File: config.mk
export PLATFORM = asap7
export DESIGN_NAME = alu_issue_stage
export DESIGN_NICKNAME = d
export VERILOG_FILES = /design/src/rtl/alu_issue_stage.sv
export SDC_FILE = /design/constraint.sdc
export NUM_CORES = 1
export LEC_CHECK = 0
export BUFFER_PORTS_ARGS = -buffer_cell BUFx2_ASAP7_75t_R
export CAP_MARGIN = 20
export CELL_PAD_IN_SITES_DETAIL_PLACEMENT = 1
export CELL_PAD_IN_SITES_GLOBAL_PLACEMENT = 1
export CORE_ASPECT_RATIO = 1.5
export CORE_UTILIZATION = 34
export CORNER = TC
export DETAILED_ROUTE_END_ITERATION = 8
export PLACE_DENSITY = 0.82
export SLEW_MARGIN = 10
export SYNTH_ARGS = -nofsm -noshare
export SYNTH_HDL_FRONTEND = slang
export SYNTH_SLANG_ARGS = --single-unit
export TNS_END_PERCENT = 20
File: constraint.sdc
# times in ps, capacitances in fF
create_clock -name clk -period 240 [get_ports clk]
set_clock_uncertainty 15 [all_clocks]
set_input_delay 0 -clock clk [delete_from_list [all_inputs] [get_ports clk]]
set_output_delay 0 -clock clk [all_outputs]
set_load 1 [all_outputs]
File: src/rtl/alu_issue_stage.sv
// alu_issue_stage: single-entry issue register for the integer ALU.
// Decodes RV32I OP, OP-IMM, LUI and AUIPC into ALU operands and an op code.
// Anything else is issued as an illegal, non-writing packet so the
// downstream stage can raise the exception in order.
module alu_issue_stage (
  input  logic        clk,
  input  logic        rst_n,
  input  logic        in_valid,
  output logic        in_ready,
  input  logic [31:0] instr,
  input  logic [31:0] pc,
  input  logic [31:0] rs1_data,
  input  logic [31:0] rs2_data,
  input  logic        flush,
  output logic        out_valid,
  input  logic        out_ready,
  output logic [31:0] op_a,
  output logic [31:0] op_b,
  output logic [3:0]  alu_ctrl,
  output logic [4:0]  rd_addr,
  output logic        reg_write,
  output logic        illegal
);

  localparam logic [6:0] OPC_OP     = 7'b0110011;
  localparam logic [6:0] OPC_OP_IMM = 7'b0010011;
  localparam logic [6:0] OPC_LUI    = 7'b0110111;
  localparam logic [6:0] OPC_AUIPC  = 7'b0010111;

  localparam logic [6:0] F7_BASE = 7'b0000000;
  localparam logic [6:0] F7_ALT  = 7'b0100000;

  localparam logic [3:0] ALU_ADD  = 4'b0000;
  localparam logic [3:0] ALU_SUB  = 4'b0001;
  localparam logic [3:0] ALU_AND  = 4'b0010;
  localparam logic [3:0] ALU_OR   = 4'b0011;
  localparam logic [3:0] ALU_XOR  = 4'b0100;
  localparam logic [3:0] ALU_SLT  = 4'b0101;
  localparam logic [3:0] ALU_SLTU = 4'b0110;
  localparam logic [3:0] ALU_SLL  = 4'b0111;
  localparam logic [3:0] ALU_SRL  = 4'b1000;
  localparam logic [3:0] ALU_SRA  = 4'b1001;

  logic [6:0]         opcode;
  logic [2:0]         funct3;
  logic [6:0]         funct7;
  logic signed [31:0] imm_i;
  logic [31:0]        imm_u;
  logic [31:0]        dec_a;
  logic [31:0]        dec_b;
  logic [3:0]         dec_ctrl;
  logic               dec_ill;
  logic [4:0]         dec_rd;
  logic               accept;
  // rs1 field is consumed upstream by the register file read
  logic               unused_rs1_field;

  assign opcode = instr[6:0];
  assign funct3 = instr[14:12];
  assign funct7 = instr[31:25];
  assign imm_i  = 32'(signed'(instr[31:20]));
  assign imm_u  = {instr[31:12], 12'b0};
  assign dec_rd = instr[11:7];
  assign unused_rs1_field = ^instr[19:15];

  // Flush blocks capture; otherwise accept when empty or draining this cycle
  assign in_ready = !flush && (!out_valid || out_ready);
  assign accept   = in_valid && in_ready;

  // Combinational decode of the presented instruction
  always_comb begin
    dec_a    = 32'd0;
    dec_b    = 32'd0;
    dec_ctrl = ALU_ADD;
    dec_ill  = 1'b0;
    case (opcode)
      OPC_OP: begin
        dec_a = rs1_data;
        dec_b = rs2_data;
        case (funct3)
          3'b000: begin
            if (funct7 == F7_ALT) dec_ctrl = ALU_SUB;
            else if (funct7 != F7_BASE) dec_ill = 1'b1;
          end
          3'b101: begin
            if (funct7 == F7_ALT) dec_ctrl = ALU_SRA;
            else if (funct7 == F7_BASE) dec_ctrl = ALU_SRL;
            else dec_ill = 1'b1;
          end
          default: begin
            if (funct7 != F7_BASE) dec_ill = 1'b1;
            case (funct3)
              3'b001:  dec_ctrl = ALU_SLL;
              3'b010:  dec_ctrl = ALU_SLT;
              3'b011:  dec_ctrl = ALU_SLTU;
              3'b100:  dec_ctrl = ALU_XOR;
              3'b110:  dec_ctrl = ALU_OR;
              default: dec_ctrl = ALU_AND;
            endcase
          end
        endcase
      end
      OPC_OP_IMM: begin
        dec_a = rs1_data;
        dec_b = imm_i;
        case (funct3)
          3'b000: dec_ctrl = ALU_ADD;
          3'b010: dec_ctrl = ALU_SLT;
          3'b011: dec_ctrl = ALU_SLTU;
          3'b100: dec_ctrl = ALU_XOR;
          3'b110: dec_ctrl = ALU_OR;
          3'b111: dec_ctrl = ALU_AND;
          3'b001: begin
            dec_b    = {27'b0, instr[24:20]};
            dec_ctrl = ALU_SLL;
            if (funct7 != F7_BASE) dec_ill = 1'b1;
          end
          default: begin
            dec_b = {27'b0, instr[24:20]};
            if (funct7 == F7_BASE) dec_ctrl = ALU_SRL;
            else if (funct7 == F7_ALT) dec_ctrl = ALU_SRA;
            else dec_ill = 1'b1;
          end
        endcase
      end
      OPC_LUI: begin
        dec_b = imm_u;
      end
      OPC_AUIPC: begin
        dec_a = pc;
        dec_b = imm_u;
      end
      default: dec_ill = 1'b1;
    endcase
    // Illegal packets carry neutral operands so nothing downstream acts on them
    if (dec_ill) begin
      dec_a    = 32'd0;
      dec_b    = 32'd0;
      dec_ctrl = ALU_ADD;
    end
  end

  // Issue register: flush wins, then capture, then drain; holds under backpressure
  always_ff @(posedge clk or negedge rst_n) begin
    if (!rst_n) begin
      out_valid <= 1'b0;
      op_a      <= 32'd0;
      op_b      <= 32'd0;
      alu_ctrl  <= ALU_ADD;
      rd_addr   <= 5'd0;
      reg_write <= 1'b0;
      illegal   <= 1'b0;
    end else if (flush) begin
      out_valid <= 1'b0;
    end else if (accept) begin
      out_valid <= 1'b1;
      op_a      <= dec_a;
      op_b      <= dec_b;
      alu_ctrl  <= dec_ctrl;
      rd_addr   <= dec_rd;
      reg_write <= !dec_ill && (dec_rd != 5'd0);
      illegal   <= dec_ill;
    end else if (out_ready) begin
      out_valid <= 1'b0;
    end
  end

endmodule

File: asap7_excerpts/config.mk
# Some lines of asap7/config.mk
# The design's config.mk overrides what is set with ?=.
export DONT_USE_CELLS          = *x1p*_ASAP7* *xp*_ASAP7*
export DONT_USE_CELLS          += SDF* ICG*
export IO_PLACER_H             ?= M4
export IO_PLACER_V             ?= M5
export MIN_ROUTING_LAYER       ?= M2
export MIN_CLK_ROUTING_LAYER   ?= M4
export MAX_ROUTING_LAYER       ?= M7
File: asap7_excerpts/tech.lef
# Some lines of asap7/lef/asap7_tech_1x_201209.lef
LAYER M1
  TYPE ROUTING ;
  DIRECTION VERTICAL ;
  PITCH 0.036 ;
  WIDTH 0.018 ;
END M1
LAYER M2
  TYPE ROUTING ;
  DIRECTION HORIZONTAL ;
  WIDTH 0.018 ;
  PITCH 0.045 0.036 ;
END M2
LAYER M3
  TYPE ROUTING ;
  DIRECTION VERTICAL ;
  PITCH 0.036 ;
  WIDTH 0.018 ;
END M3
LAYER M4
  TYPE ROUTING ;
  DIRECTION HORIZONTAL ;
  PITCH 0.048 ;
  WIDTH 0.024 ;
END M4
LAYER M5
  TYPE ROUTING ;
  DIRECTION VERTICAL ;
  PITCH 0.048 ;
  WIDTH 0.024 ;
END M5
LAYER M6
  TYPE ROUTING ;
  DIRECTION HORIZONTAL ;
  PITCH 0.064 ;
  WIDTH 0.032 ;
END M6
LAYER M7
  TYPE ROUTING ;
  DIRECTION VERTICAL ;
  PITCH 0.064 ;
  WIDTH 0.032 ;
  TYPE ROUTING ;
  DIRECTION VERTICAL ;
END M7
# Some lines of asap7/lef/asap7sc7p5t_28_R_1x_220121a.lef
SITE asap7sc7p5t
  CLASS CORE ;
  SIZE 0.054 BY 0.270 ;
END asap7sc7p5t
File: asap7_excerpts/setRC.tcl
# Some lines of asap7/setRC.tcl
# Resistance in kohm and capacitance in fF, per um of wire. Final timing uses extracted values instead.
set_layer_rc -layer M2 -resistance 4.62311E-02 -capacitance 1.84542E-01
set_layer_rc -layer M3 -resistance 3.63251E-02 -capacitance 1.53955E-01
set_layer_rc -layer M4 -resistance 2.03083E-02 -capacitance 1.89434E-01
set_layer_rc -layer M5 -resistance 1.93005E-02 -capacitance 1.71593E-01
set_layer_rc -layer M6 -resistance 1.18619E-02 -capacitance 1.76146E-01
set_layer_rc -layer M7 -resistance 1.25311E-02 -capacitance 1.47030E-01
set_wire_rc -signal -resistance 3.23151E-02 -capacitance 1.73323E-01
set_wire_rc -clock -resistance 5.13971E-02 -capacitance 1.44549E-01
File: asap7_excerpts/cells.lib
/* Excerpt of the cell library that the flow read, with its values unchanged. Cells: for some kinds
   of gate, the type with the most instances after synthesis of the first run. Some cells of the
   worst setup path after layout of the first run are included. Delay tables are given for some arcs
   of that path, cut to the rows and columns near its slews and loads. Where several tables fit an
   arc's edges, the slowest sets its delay; tables that set no delay on this path are left out. All
   files have the units and conditions of the first. Other cells, attributes and tables are omitted.
   */
/* asap7/lib/NLDM/asap7sc7p5t_AO_RVT_TT_nldm_211120.lib.gz */
library (asap7sc7p5t_AO_RVT_TT_nldm_211120) {
  delay_model : table_lookup;
  capacitive_load_unit (1,ff);
  leakage_power_unit : "1pW";
  time_unit : "1ps";
  voltage_unit : "1V";
  input_threshold_pct_fall : 50;
  input_threshold_pct_rise : 50;
  nom_temperature : 25;
  nom_voltage : 0.7;
  output_threshold_pct_fall : 50;
  output_threshold_pct_rise : 50;
  slew_lower_threshold_pct_fall : 10;
  slew_lower_threshold_pct_rise : 10;
  slew_upper_threshold_pct_fall : 90;
  slew_upper_threshold_pct_rise : 90;
  operating_conditions (PVT_0P7V_25C) {
    process : 1;
    temperature : 25;
    voltage : 0.7;
  }
  lu_table_template (delay_template_7x7_x1) {
    variable_1 : input_net_transition;
    variable_2 : total_output_net_capacitance;
  }
  cell (AO21x1_ASAP7_75t_R) {
    area : 0.08748;
    pin (Y) {
      direction : output;
      function : "(A1 * A2) + (B)";
      timing () {
        related_pin : "B";
        timing_sense : positive_unate;
        timing_type : combinational;
        when : "(!A1 * A2)";
        cell_fall (delay_template_7x7_x1) {
          index_1 ("20, 40");
          index_2 ("0.72, 1.44, 2.88");
          values ( \
            "24.6174, 27.6486, 32.9208", \
            "28.9417, 32.0751, 37.433" \
          );
        }
      }
    }
    pin (A1) {
      direction : input;
      capacitance : 0.556025;
    }
    pin (A2) {
      direction : input;
      capacitance : 0.57002;
    }
    pin (B) {
      direction : input;
      capacitance : 0.570737;
    }
  }
}
/* asap7/lib/NLDM/asap7sc7p5t_INVBUF_RVT_TT_nldm_220122.lib.gz */
library (asap7sc7p5t_INVBUF_RVT_TT_nldm_211120) {
  lu_table_template (delay_template_7x7_x1) {
    variable_1 : input_net_transition;
    variable_2 : total_output_net_capacitance;
  }
  cell (BUFx3_ASAP7_75t_R) {
    area : 0.08748;
    pin (Y) {
      direction : output;
      function : "A";
      timing () {
        related_pin : "A";
        timing_sense : positive_unate;
        timing_type : combinational;
        cell_fall (delay_template_7x7_x1) {
          index_1 ("10, 20");
          index_2 ("2.88, 5.76");
          values ( \
            "20.5664, 24.3236", \
            "24.2364, 27.9728" \
          );
        }
      }
    }
    pin (A) {
      direction : input;
      capacitance : 0.62959;
    }
  }
  cell (INVx1_ASAP7_75t_R) {
    area : 0.04374;
    leakage_power () {
      value : 51.1588;
    }
    pin (Y) {
      direction : output;
      function : "!A";
    }
    pin (A) {
      direction : input;
      capacitance : 0.619928;
    }
  }
}
/* asap7/lib/NLDM/asap7sc7p5t_OA_RVT_TT_nldm_211120.lib.gz */
library (asap7sc7p5t_OA_RVT_TT_nldm_211120) {
  cell (OA211x2_ASAP7_75t_R) {
    area : 0.11664;
    leakage_power () {
      value : 158.446;
    }
    pin (Y) {
      direction : output;
      function : "(A1 * B * C) + (A2 * B * C)";
    }
    pin (A1) {
      direction : input;
      capacitance : 0.488092;
    }
    pin (A2) {
      direction : input;
      capacitance : 0.516908;
    }
    pin (B) {
      direction : input;
      capacitance : 0.393812;
    }
    pin (C) {
      direction : input;
      capacitance : 0.404454;
    }
  }
}
/* asap7/lib/NLDM/asap7sc7p5t_SEQ_RVT_TT_nldm_220123.lib */
library (asap7sc7p5t_SEQ_RVT_TT_nldm_220123) {
  lu_table_template (delay_template_7x7) {
    variable_1 : input_net_transition;
    variable_2 : total_output_net_capacitance;
  }
  cell (DFFASRHQNx1_ASAP7_75t_R) {
    area : 0.37908;
    leakage_power () {
      value : 288.555;
    }
    pin (QN) {
      direction : output;
      function : "IQN";
      timing () {
        related_pin : "CLK";
        timing_sense : non_unate;
        timing_type : rising_edge;
        cell_rise (delay_template_7x7) {
          index_1 ("10, 20, 40");
          index_2 ("1.44, 2.88");
          values ( \
            "58.1956, 66.7304", \
            "61.5683, 70.0939", \
            "67.1315, 75.668" \
          );
        }
      }
    }
    pin (CLK) {
      direction : input;
      capacitance : 0.462899;
    }
    pin (D) {
      direction : input;
      capacitance : 0.561679;
    }
    pin (RESETN) {
      direction : input;
      capacitance : 0.73979;
    }
    pin (SETN) {
      direction : input;
      capacitance : 1.07945;
    }
    ff (IQN,IQNN) {
      clear : "!SETN";
      clocked_on : "CLK";
      next_state : "!D";
      preset : "!RESETN";
    }
  }
}
/* asap7/lib/NLDM/asap7sc7p5t_SIMPLE_RVT_TT_nldm_211120.lib.gz */
library (asap7sc7p5t_SIMPLE_RVT_TT_nldm_211120) {
  lu_table_template (delay_template_7x7_x1) {
    variable_1 : input_net_transition;
    variable_2 : total_output_net_capacitance;
  }
  cell (NOR2x1_ASAP7_75t_R) {
    area : 0.08748;
    pin (Y) {
      direction : output;
      function : "(!A * !B)";
      timing () {
        related_pin : "B";
        timing_sense : negative_unate;
        timing_type : combinational;
        cell_fall (delay_template_7x7_x1) {
          index_1 ("10, 20, 40, 80");
          index_2 ("1.44, 2.88, 5.76");
          values ( \
            "11.5417, 16.4448, 25.7787", \
            "14.8341, 19.867, 29.299", \
            "19.5744, 26.2043, 36.3938", \
            "25.9605, 35.1044, 48.7026" \
          );
        }
      }
    }
    pin (A) {
      direction : input;
      capacitance : 1.00136;
    }
    pin (B) {
      direction : input;
      capacitance : 1.01718;
    }
  }
  cell (OR3x2_ASAP7_75t_R) {
    area : 0.10206;
    pin (Y) {
      direction : output;
      function : "(A) + (B) + (C)";
      timing () {
        related_pin : "A";
        timing_sense : positive_unate;
        timing_type : combinational;
        cell_fall (delay_template_7x7_x1) {
          index_1 ("10, 20");
          index_2 ("2.88, 5.76");
          values ( \
            "37.9103, 44.5326", \
            "40.5017, 47.1283" \
          );
        }
      }
    }
    pin (A) {
      direction : input;
      capacitance : 0.59146;
    }
    pin (B) {
      direction : input;
      capacitance : 0.551112;
    }
    pin (C) {
      direction : input;
      capacitance : 0.58047;
    }
  }
}
# == The excerpt's cells in the synthesized netlist of the first run ==
# synth_cell_usage
cell_type,count,area_um2
INVx1,88,3.849
DFFASRHQNx1,76,28.810
OA211x2,67,7.815
AO21x1,21,1.837
NOR2x1,5,0.437
BUFx3,1,0.087
other types (22),137,16.140
total,395,58.976

# == Cell delays on the worst setup path of the routed design of the first run ==
# Extracted parasitics: loads include the wires, and delays are computed at the effective capacitance, not at the whole load.
# layout_path_start
path_kind,register -> register
launch_clock_arrival_ps,65.2
# layout_arcs
cell_type,arc,edges,wire_delay_in_ps,input_transition_ps,load_cap_fF,cell_delay_ps
DFFASRHQNx1,CLK->QN,rise->rise,0.0,30.0,1.84,66.7
NOR2x1,B->Y,rise->fall,0.1,30.2,1.61,17.9
OR3x2,A->Y,fall->fall,0.1,18.8,4.23,43.0
AO21x1,B->Y,fall->fall,0.6,25.3,2.11,31.2
BUFx3,A->Y,fall->fall,0.1,19.6,5.65,27.1
AO221x1,C->Y,fall->fall,1.1,18.7,1.86,37.9
OA211x2,B->Y,fall->fall,0.3,20.4,0.59,37.9
# layout_capture
arrival_time_ps,329.4
required_ps,283.5
path_slack_ps,-45.9

==> qor.yml, run 1 <==
nets: 1092
hold_ws_ps: 4.180
synth.most_common_cell: "INVx1"
cellLeakagePower_nw: 77.31
worstSetupPathDepth: 6
hp-class: "primary input to flop"
max_freq_ghz: 3.498
p_int_w: 0.0006214
grt_pass1_vias: 6511
ios: 210
syn_area_per_cell_um2: 0.1493
critPathMaxFanout: 7
path_buf_inv: 1
synthFlopType: "DFFASRHQNx1"
placed_cells: 800
clock_sink_count: 76
worstMarginPinSlew_ps: 208.6
slew_headroom: 0.3480
overflow: 0
synthArstFlopShare: 1.000
fin_setup_tns_ps: -2444
vias_per_cell: 6.497
die_x_um: 12.75
dieArea_um2: 231.2
wl_um: 2740
wl_m2_um: 742
p_total_w: 0.0009528
area_growth_pct: 77.01
hold_violations: 0
htree_levels: 3
min_path_cells: 6
wl_m4_um: 273
core_um2: 170.3
slew_violations: 0
synth_common_cells: "INVx1, DFFASRHQNx1, OA211x2"
fillers: 1399
failed_checks: "negative setup slack"
ys_warn_count: 1
final_core_util: 0.6129
ir_worst_vdd_mv: 3.353
die_h_um: 18.13
n_antenna_cell: 0
grt_use_total: 0.1234
gp_congestion: 0.5794
ys_seq_area_frac: 0.4885
wl_m3_um: 1518
switching_share: 0.3478
grt_max_degree: 77
clkPwrFrac: 0.256
grt_pass1_wl_um: 3543
seq_power_share: 0.364
yosys_register_bits: 76
p_per_area_nw_per_um2: 9127
crit_path_top_delay_cell: "DFFASRHQNx1"
insertion_delay_ps: 65
endpoint_kind: "flop"
status: "finished with violations"
drive_gt1_frac: 0.6442
crit_chain: "NOR2x1 -> OR3x2 -> AO21x1 -> BUFx3 -> AO221x1 -> OA211x2"
post-route-period-util: 1.191
dr.first_iter.drc_count: 255
clk_pin_slew_ps: 31
tritoncts.num_buffers: 9
vias: 7030
synth_top_area_frac: 0.4885
tritoncts: "built"
start_kind: "flop"
crit_family: "compound AO/OA/AOI/OAI gates"
critical_path_class: "flop to flop"
syn_area_um2: 58.98
reg2reg_depth: 6
cts_buffer_depth: 2
cp.required_ps: 284
synth_cells: 395
fin_cells: 1082
first_pass_iters: 4
switchingPower_w: 0.0003313
drc: 0
yosysUniqueCellTypes: 28
start_util: 0.3463
finalSetupViolations: 75
yosysTopAreaCell: "DFFASRHQNx1"
max-cap-violations: 0
hpwl_um: 1507
setup_slack_ps: -45.87
clock-root-buffer: "BUFx4"
cpPeakStageDelay_ps: 67
antenna_left: 0
period_needed_ps: 285.9
wl_per_cell_um: 2.532
crit_arrival_ps: 329
port_buffers: 209
fp-row-count: 59
p_comb_frac: 0.381
synth_area_leaders: "DFFASRHQNx1, AO221x1, OA211x2"
rsz0062_at_grt: "true"
-- power by group through the flow --
stage          Clock (W)  Sequential (W)  Combinational, W
2_1_floorplan          0        0.000352          0.000145
3_3_place_gp           0        0.000353          0.000267
3_5_place_dp           0        0.000354          0.000271
4_1_cts         0.000244        0.000346          0.000318
5_1_grt         0.000256        0.000348          0.000377
6_report        0.000243        0.000347          0.000363
-- cells by family (layout without fill, tap and decap cells) --
kind of cell           after synthesis  count (layout)  share of synthesized area
AO/OA/AOI/OAI                      157             157                     0.3352
AND/OR/NAND/NOR                     39              39                    0.06156
other                                1              76                  0.0007417
buffers and inverters              121             615                     0.1112
flip-flops                          76              76                     0.4885
XOR/XNOR                             1               1                   0.002719
-- layer usage --
metal | share of wire | global-route usage | up-vias
M3 | 0.55 | 0.2896 | 623
M7 | 0 | 0 | -
M4 | 0.10 | 0.03448 | 178
M2 | 0.27 | 0.2167 | 3732
M5 | 0.075 | 0.05683 | 0
M6 | 0 | 0 | 0
M1 | - | - | 2497
-- cell usage in the layout (no fill, tap or decap), drive strengths merged, types with 2 or more instances in the layout --
cell and instances:
AO21 21, NOR2 5, OR5 3, OA21 2
AND2 15, TIEHI 76, AO32 2, AND5 2
OR4 3, AND3 2, OA211 67, OR2 3
DFFASRHQN 76, AO221 58, BUF 520, OR3 5
CKINVDC 2, INV 93
-- path summary, 6_finish.rpt --
kind | startpoint | end | slack, ps
min in group asynchronous | rst_n | op_b[15]$_DFFE_PN0P_ | 6
max in group asynchronous | rst_n | op_a[18]$_DFFE_PN0P_ | 122
min reg2reg | illegal$_DFFE_PN0P_ | illegal$_DFFE_PN0P_ | 42
max | out_valid$_DFFE_PN0P_ | op_b[23]$_DFFE_PN0P_ | -46
max reg2reg | out_valid$_DFFE_PN0P_ | op_b[23]$_DFFE_PN0P_ | -46
min | instr[8] | rd_addr[1]$_DFFE_PN0P_ | 4
-- final cells by class --
| cell class | count | area (um2) | area share |
|---|---|---|---|
| inverters | 88 | 3.849 | 0.03687 |
| clock inverters | 7 | 1.123 | 0.01075 |
| well taps | 118 | 3.441 | 0.03296 |
| multi-input cells | 197 | 23.69 | 0.2270 |
| clock buffers | 9 | 0.9185 | 0.008799 |
| flip-flops and latches | 76 | 28.81 | 0.2760 |
| repair buffers | 511 | 39.23 | 0.3758 |
| tie cells | 76 | 3.324 | 0.03184 |
-- per-stage QoR --
stage / setup WS, ps / cell area, um2
2_1_floorplan: -20.23 / 62.27
3_3_place_gp: -29.89 / 82.13
3_5_place_dp: -37.46 / 82.13
4_1_cts: -40.00 / 96.49
5_1_grt: -49.12 / 104.4
6_report: -45.87 / 104.4
-- tightest hold or removal path: stages --
cell and delay [ps]:
BUFx2 15, BUFx2 17, BUFx2 17, BUFx2 19, BUFx2 18, AO21x1 19
-- registers in the layout, summed over array words and instances, names as in the netlist --
register	cells
op_a	32
illegal	1
alu_ctrl	4
rd_addr	5
op_b	32
out_valid	1
reg_write	1
-- repair_timing --
action,4_1_cts,5_1_grt
hold buffers,164,94
pin swaps,16,19
setup buffers,2,3
setup endpoints to repair,75,75
endpoints found under the hold margin,152,59
cloned,0,3
No activity file was read; power rests on OpenSTA's default activity.
==> run 2: changes to the inputs <==
BUFFER_PORTS_ARGS = unset   (was -buffer_cell BUFx2_ASAP7_75t_R)
CORE_UTILIZATION = 44   (was 34)
DONT_BUFFER_PORTS = 1   (was unset)
PLACE_DENSITY = 0.81   (was 0.82)
SKIP_CTS_REPAIR_TIMING = 1   (was unset)
==> run 2 against run 1 <==
  * The run ends with negative hold slack, negative setup slack unresolved
  * Worst hold slack got worse by 45 ps
  * Sequential share of layout area up 11 points
  * Global-route usage fell by 2.0 points
  * Total power is 14% lower
  * Worst setup slack gained 15 ps
  * First-iteration DRC count down 24%
  * Combinational power is 40% lower
  * Highest routed layer unchanged
==> qor.yml, run 2 (same netlist as run 1, synthesis figures left out) <==
status: "finished with violations"
failed_checks: "negative hold slack, negative setup slack"
crit_arrival_ps: 312
vias_per_cell: 7.571
hold_violations: 76
worstMarginPinSlew_ps: 236.8
cts_buffer_depth: 2
layout_commonest_cell: "BUFx2"
ios: 210
critPathMaxFanout: 23
die_h_um: 16.18
critical_path_class: "flop to flop"
dr.first_iter.drc_count: 194
clk_pin_slew_ps: 25
dieArea_um2: 185.3
grt_max_degree: 77
htree_levels: 3
n_antenna_cell: 0
wl_m4_um: 249
placed_cell_area_um2: 64.82
clock-root-buffer: "BUFx4"
tritoncts: "built"
cp.required_ps: 281
grt_pass1_wl_um: 2384
wl_m3_um: 952
reg2reg_depth: 6
max-cap-violations: 0
wl_um: 1879
min_path_cells: 2
switchingPower_w: 0.0002574
hold_ws_ps: -40.45
die_x_um: 11.45
grt_pass1_vias: 4276
clkPwrFrac: 0.315
area.sequential_um2: 28.81
vias: 5239
switching_share: 0.3130
start_kind: "flop"
insertion_delay_ps: 63
p_comb_frac: 0.265
preCtsSetupSlack_ps: -21.63
largestRegisters: "op_a x32, op_b x32, rd_addr x5"
seq_power_share: 0.421
gp_congestion: 0.5672
hp-start: "rs2_data[16]"
period_needed_ps: 270.9
rsz0062_at_grt: "true"
p_per_area_nw_per_um2: 10880
hpwl_um: 1253
final_core_util: 0.5731
overflow: 0
crit_path_start: "out_valid$_DFFE_PN0P_"
antenna_left: 0
first_pass_iters: 4
r2r_start: "out_valid$_DFFE_PN0P_"
finalSetupViolations: 69
ir_worst_vdd_mv: 3.015
p_int_w: 0.0005649
port_buffers: 0
slew_headroom: 0.2600
layout_common_cells: "BUFx2, INVx1, DFFASRHQNx1, TIEHIx1, OA211x2"
drive_gt1_frac: 0.4150
stdcell_area_um2: 75.60
area_growth_pct: 28.18
core_um2: 131.9
drc: 0
grt_use_total: 0.1033
setup_slack_ps: -30.94
placed_cells: 560
clock_sink_count: 76
fp-row-count: 52
hp-class: "primary input to flop"
tritoncts.num_buffers: 9
max_freq_ghz: 3.691
multiInputGateArea_um2: 23.68
slew_violations: 0
endpoint_kind: "flop"
post-route-period-util: 1.129
wl_m2_um: 514
nets: 716
start_util: 0.4471
cellLeakagePower_nw: 47.89
fin_cells: 692
wl_per_cell_um: 2.715
fillers: 952
-- run 2: cell types whose count changed in the layout (fill, tap and decap cells not counted), sizes merged --
cell / before / now
CKINVDC: 2 / 0
BUF: 520 / 149
INV: 93 / 90
-- run 2: layout make-up --
type	count	area share
flip-flops and latches	76	0.3811
clock buffers	14	0.02179
tie cells	76	0.04397
well taps	104	0.04012
multi-input cells	197	0.3132
repair buffers	135	0.1466
inverters	88	0.05092
clock inverters	2	0.002314
-- run 2: final timing paths --
| path | endpoint | slack (ps) |
|---|---|---|
| setup / recovery | op_a[1]$_DFFE_PN0P_ | -31 |
| hold / removal | op_b[16]$_DFFE_PN0P_ | -40 |
| setup reg to reg | op_a[1]$_DFFE_PN0P_ | -31 |
| hold reg to reg | illegal$_DFFE_PN0P_ | 43 |
| max in group asynchronous | op_b[28]$_DFFE_PN0P_ | 121 |
| min in group asynchronous | op_b[17]$_DFFE_PN0P_ | 0.6 |
-- run 2: per-layer routing --
layer | GRT usage | vias up | share of wire
M7 | 0 | - | 0
M6 | 0 | 0 | 0
M5 | 0.06396 | 0 | 0.087
M4 | 0.04993 | 146 | 0.13
M3 | 0.2080 | 557 | 0.51
M2 | 0.1889 | 2791 | 0.27
M1 | - | 1745 | -
-- run 2: per-stage QoR --
step                total power, W  TNS, ps
global route             0.0008470    -1824
floorplan                0.0004972    -1078
finish                   0.0008224    -1459
global placement         0.0005192   -956.6
CTS                      0.0007765    -1348
detailed placement       0.0005230    -1016
-- run 2: worst max-delay path: stages, from the launching register on --
cell and delay, ps:
DFFASRHQNx1 65, NOR2x1 17, OR3x1 33, BUFx3 27
BUFx6f 26, AO221x1 37, OA211x2 40
-- run 2: power by group through the flow --
| stage | Sequential, W | Combinational [W] | Clock [W] |
|---|---|---|---|
| after floorplan | 0.000352 | 0.000145 | 0 |
| after global placement | 0.000353 | 0.000166 | 0 |
| after detailed placement | 0.000354 | 0.000169 | 0 |
| after CTS | 0.000346 | 0.000170 | 0.000261 |
| after global routing | 0.000347 | 0.000228 | 0.000271 |
| final | 0.000346 | 0.000218 | 0.000259 |
==> run 3: changes to the inputs <==
HOLD_SLACK_MARGIN = 6.0   (was unset)
SETUP_SLACK_MARGIN = 30.0   (was unset)
==> run 3 against run 2 <==
  * The flow still finishes with violations (negative hold slack, negative setup slack)
  * Utilization decreased by 0.21 points
  * Final cell count rose by 0.29%
  * Sequential power about the same
  * Total power shrank 3.7%
  * Critical path depth shrank 1
  * Routed wire length rose by 1.9%
  * Sequential share of layout area increased by 0.14 points
  * Critical path type unchanged
  * Highest routed layer unchanged
==> qor.yml, run 3 (same netlist as run 1, synthesis figures left out) <==
status: "finished with violations"
failed_checks: "negative hold slack, negative setup slack"
n_antenna_cell: 0
period_needed_ps: 274.9
path_buf_inv: 1
max_freq_ghz: 3.638
nets: 718
drive_gt1_frac: 0.4169
drc: 0
crit_family: "compound AO/OA/AOI/OAI gates"
port_buffers: 0
first_pass_iters: 4
largestRegisters: "op_a x32, op_b x32, rd_addr x5"
start_kind: "flop"
clkPwrFrac: 0.289
cts_buffer_depth: 2
slew_headroom: 0.5965
overflow: 0
grt_pass1_wl_um: 2376
hp-class: "primary input to flop"
clk_pin_slew_ps: 26
tritoncts: "built"
dr.first_iter.drc_count: 282
wl_um: 1915
p_per_area_nw_per_um2: 10520
switchingPower_w: 0.0002731
crit_arrival_ps: 317
layout_common_cells: "BUFx2, INVx1, DFFASRHQNx1, TIEHIx1, OA211x2"
switching_share: 0.3447
crit_path_top_delay_cell: "DFFASRHQNx1"
wl_per_cell_um: 2.759
antenna_left: 0
ios: 210
grt_pass1_vias: 4311
final_core_util: 0.5710
critical_path_class: "flop to flop"
max-cap-violations: 0
die_x_um: 11.45
finalSetupViolations: 74
fillers: 937
endpoint_kind: "flop"
post-route-period-util: 1.145
p_total_w: 0.0007922
core_um2: 131.9
critPathMaxFanout: 28
vias_per_cell: 7.457
vias: 5175
cellLeakagePower_nw: 47.28
tritoncts.num_buffers: 9
clock-root-buffer: "BUFx4"
gp_congestion: 0.5747
p_int_w: 0.0005191
dieArea_um2: 185.3
worstMarginPinSlew_ps: 129.1
clock_sink_count: 76
layout_commonest_cell: "BUFx2"
placed_cell_area_um2: 64.56
start_util: 0.4471
hpwl_um: 1273
ir_worst_vdd_mv: 3.229
die_h_um: 16.18
grt_use_total: 0.1033
rsz0062_at_grt: "true"
grt_max_degree: 77
seq_power_share: 0.436
insertion_delay_ps: 63
stdcell_area_um2: 75.32
setup_slack_ps: -34.90
fp-row-count: 52
p_comb_frac: 0.275
htree_levels: 3
hold_ws_ps: -56.23
cp.required_ps: 282
crit_chain: "NOR2x1 -> OR3x1 -> BUFx5 -> AO221x1 -> OA211x2"
cpPeakStageDelay_ps: 66
hold_violations: 76
slew_violations: 0
area_growth_pct: 27.71
-- run 3: cell types whose count changed in the layout (fill, tap and decap cells not counted), sizes merged --
cell,change
BUF,-3
INV,+5
-- run 3: stage by stage --
step                      setup WS (ps)  TNS, ps  hold slack, ps  cells
after detailed placement         -28.74    -1577          -34.66    561
after global placement           -25.52    -1366          -34.46    561
after global routing             -39.79    -2278          -60.04    694
final                            -34.90    -1845          -56.23    694
after CTS                        -32.94    -1944          -108.2    577
after floorplan                  -20.23    -1078          -36.16    470
-- run 3: power groups by stage --
| stage | registers, W | clock network [W] | logic, W |
|---|---|---|---|
| 6_report | 0.000346 | 0.000229 | 0.000218 |
| 5_1_grt | 0.000347 | 0.000241 | 0.000229 |
| 4_1_cts | 0.000345 | 0.000231 | 0.000168 |
| 3_5_place_dp | 0.000354 | 0 | 0.000167 |
| 3_3_place_gp | 0.000353 | 0 | 0.000165 |
| 2_1_floorplan | 0.000352 | 0 | 0.000145 |
-- run 3: routing by layer --
metal	GRT usage	vias up	routed length, um
M7	0	-	0
M4	0.05396	147	255
M5	0.06352	0	171
M2	0.1775	2741	501
M3	0.2141	538	987
M1	-	1749	-
M6	0	0	0
-- run 3: worst paths after layout --
path | start | to | slack (ps) | depth (start not counted)
worst max-delay path | out_valid$_DFFE_PN0P_ | op_a[31]$_DFFE_PN0P_ | -35 | 5
min in group asynchronous | rst_n | op_b[13]$_DFFE_PN0P_ | 8 | 6
worst max register to register | out_valid$_DFFE_PN0P_ | op_a[31]$_DFFE_PN0P_ | -35 | 5
max in group asynchronous | rst_n | op_b[15]$_DFFE_PN0P_ | 122 | 7
worst min-delay path | in_valid | out_valid$_DFFE_PN0P_ | -56 | 2
worst min register to register | illegal$_DFFE_PN0P_ | illegal$_DFFE_PN0P_ | 43 | 1
-- run 3: layout make-up --
type	count	area, um2	area share
repair buffers	137	11.08	0.1471
flip-flops and latches	76	28.81	0.3825
multi-input cells	197	23.68	0.3144
tie cells	76	3.324	0.04413
clock inverters	7	0.6269	0.008324
inverters	88	3.849	0.05110
clock buffers	9	0.9185	0.01220
well taps	104	3.033	0.04026
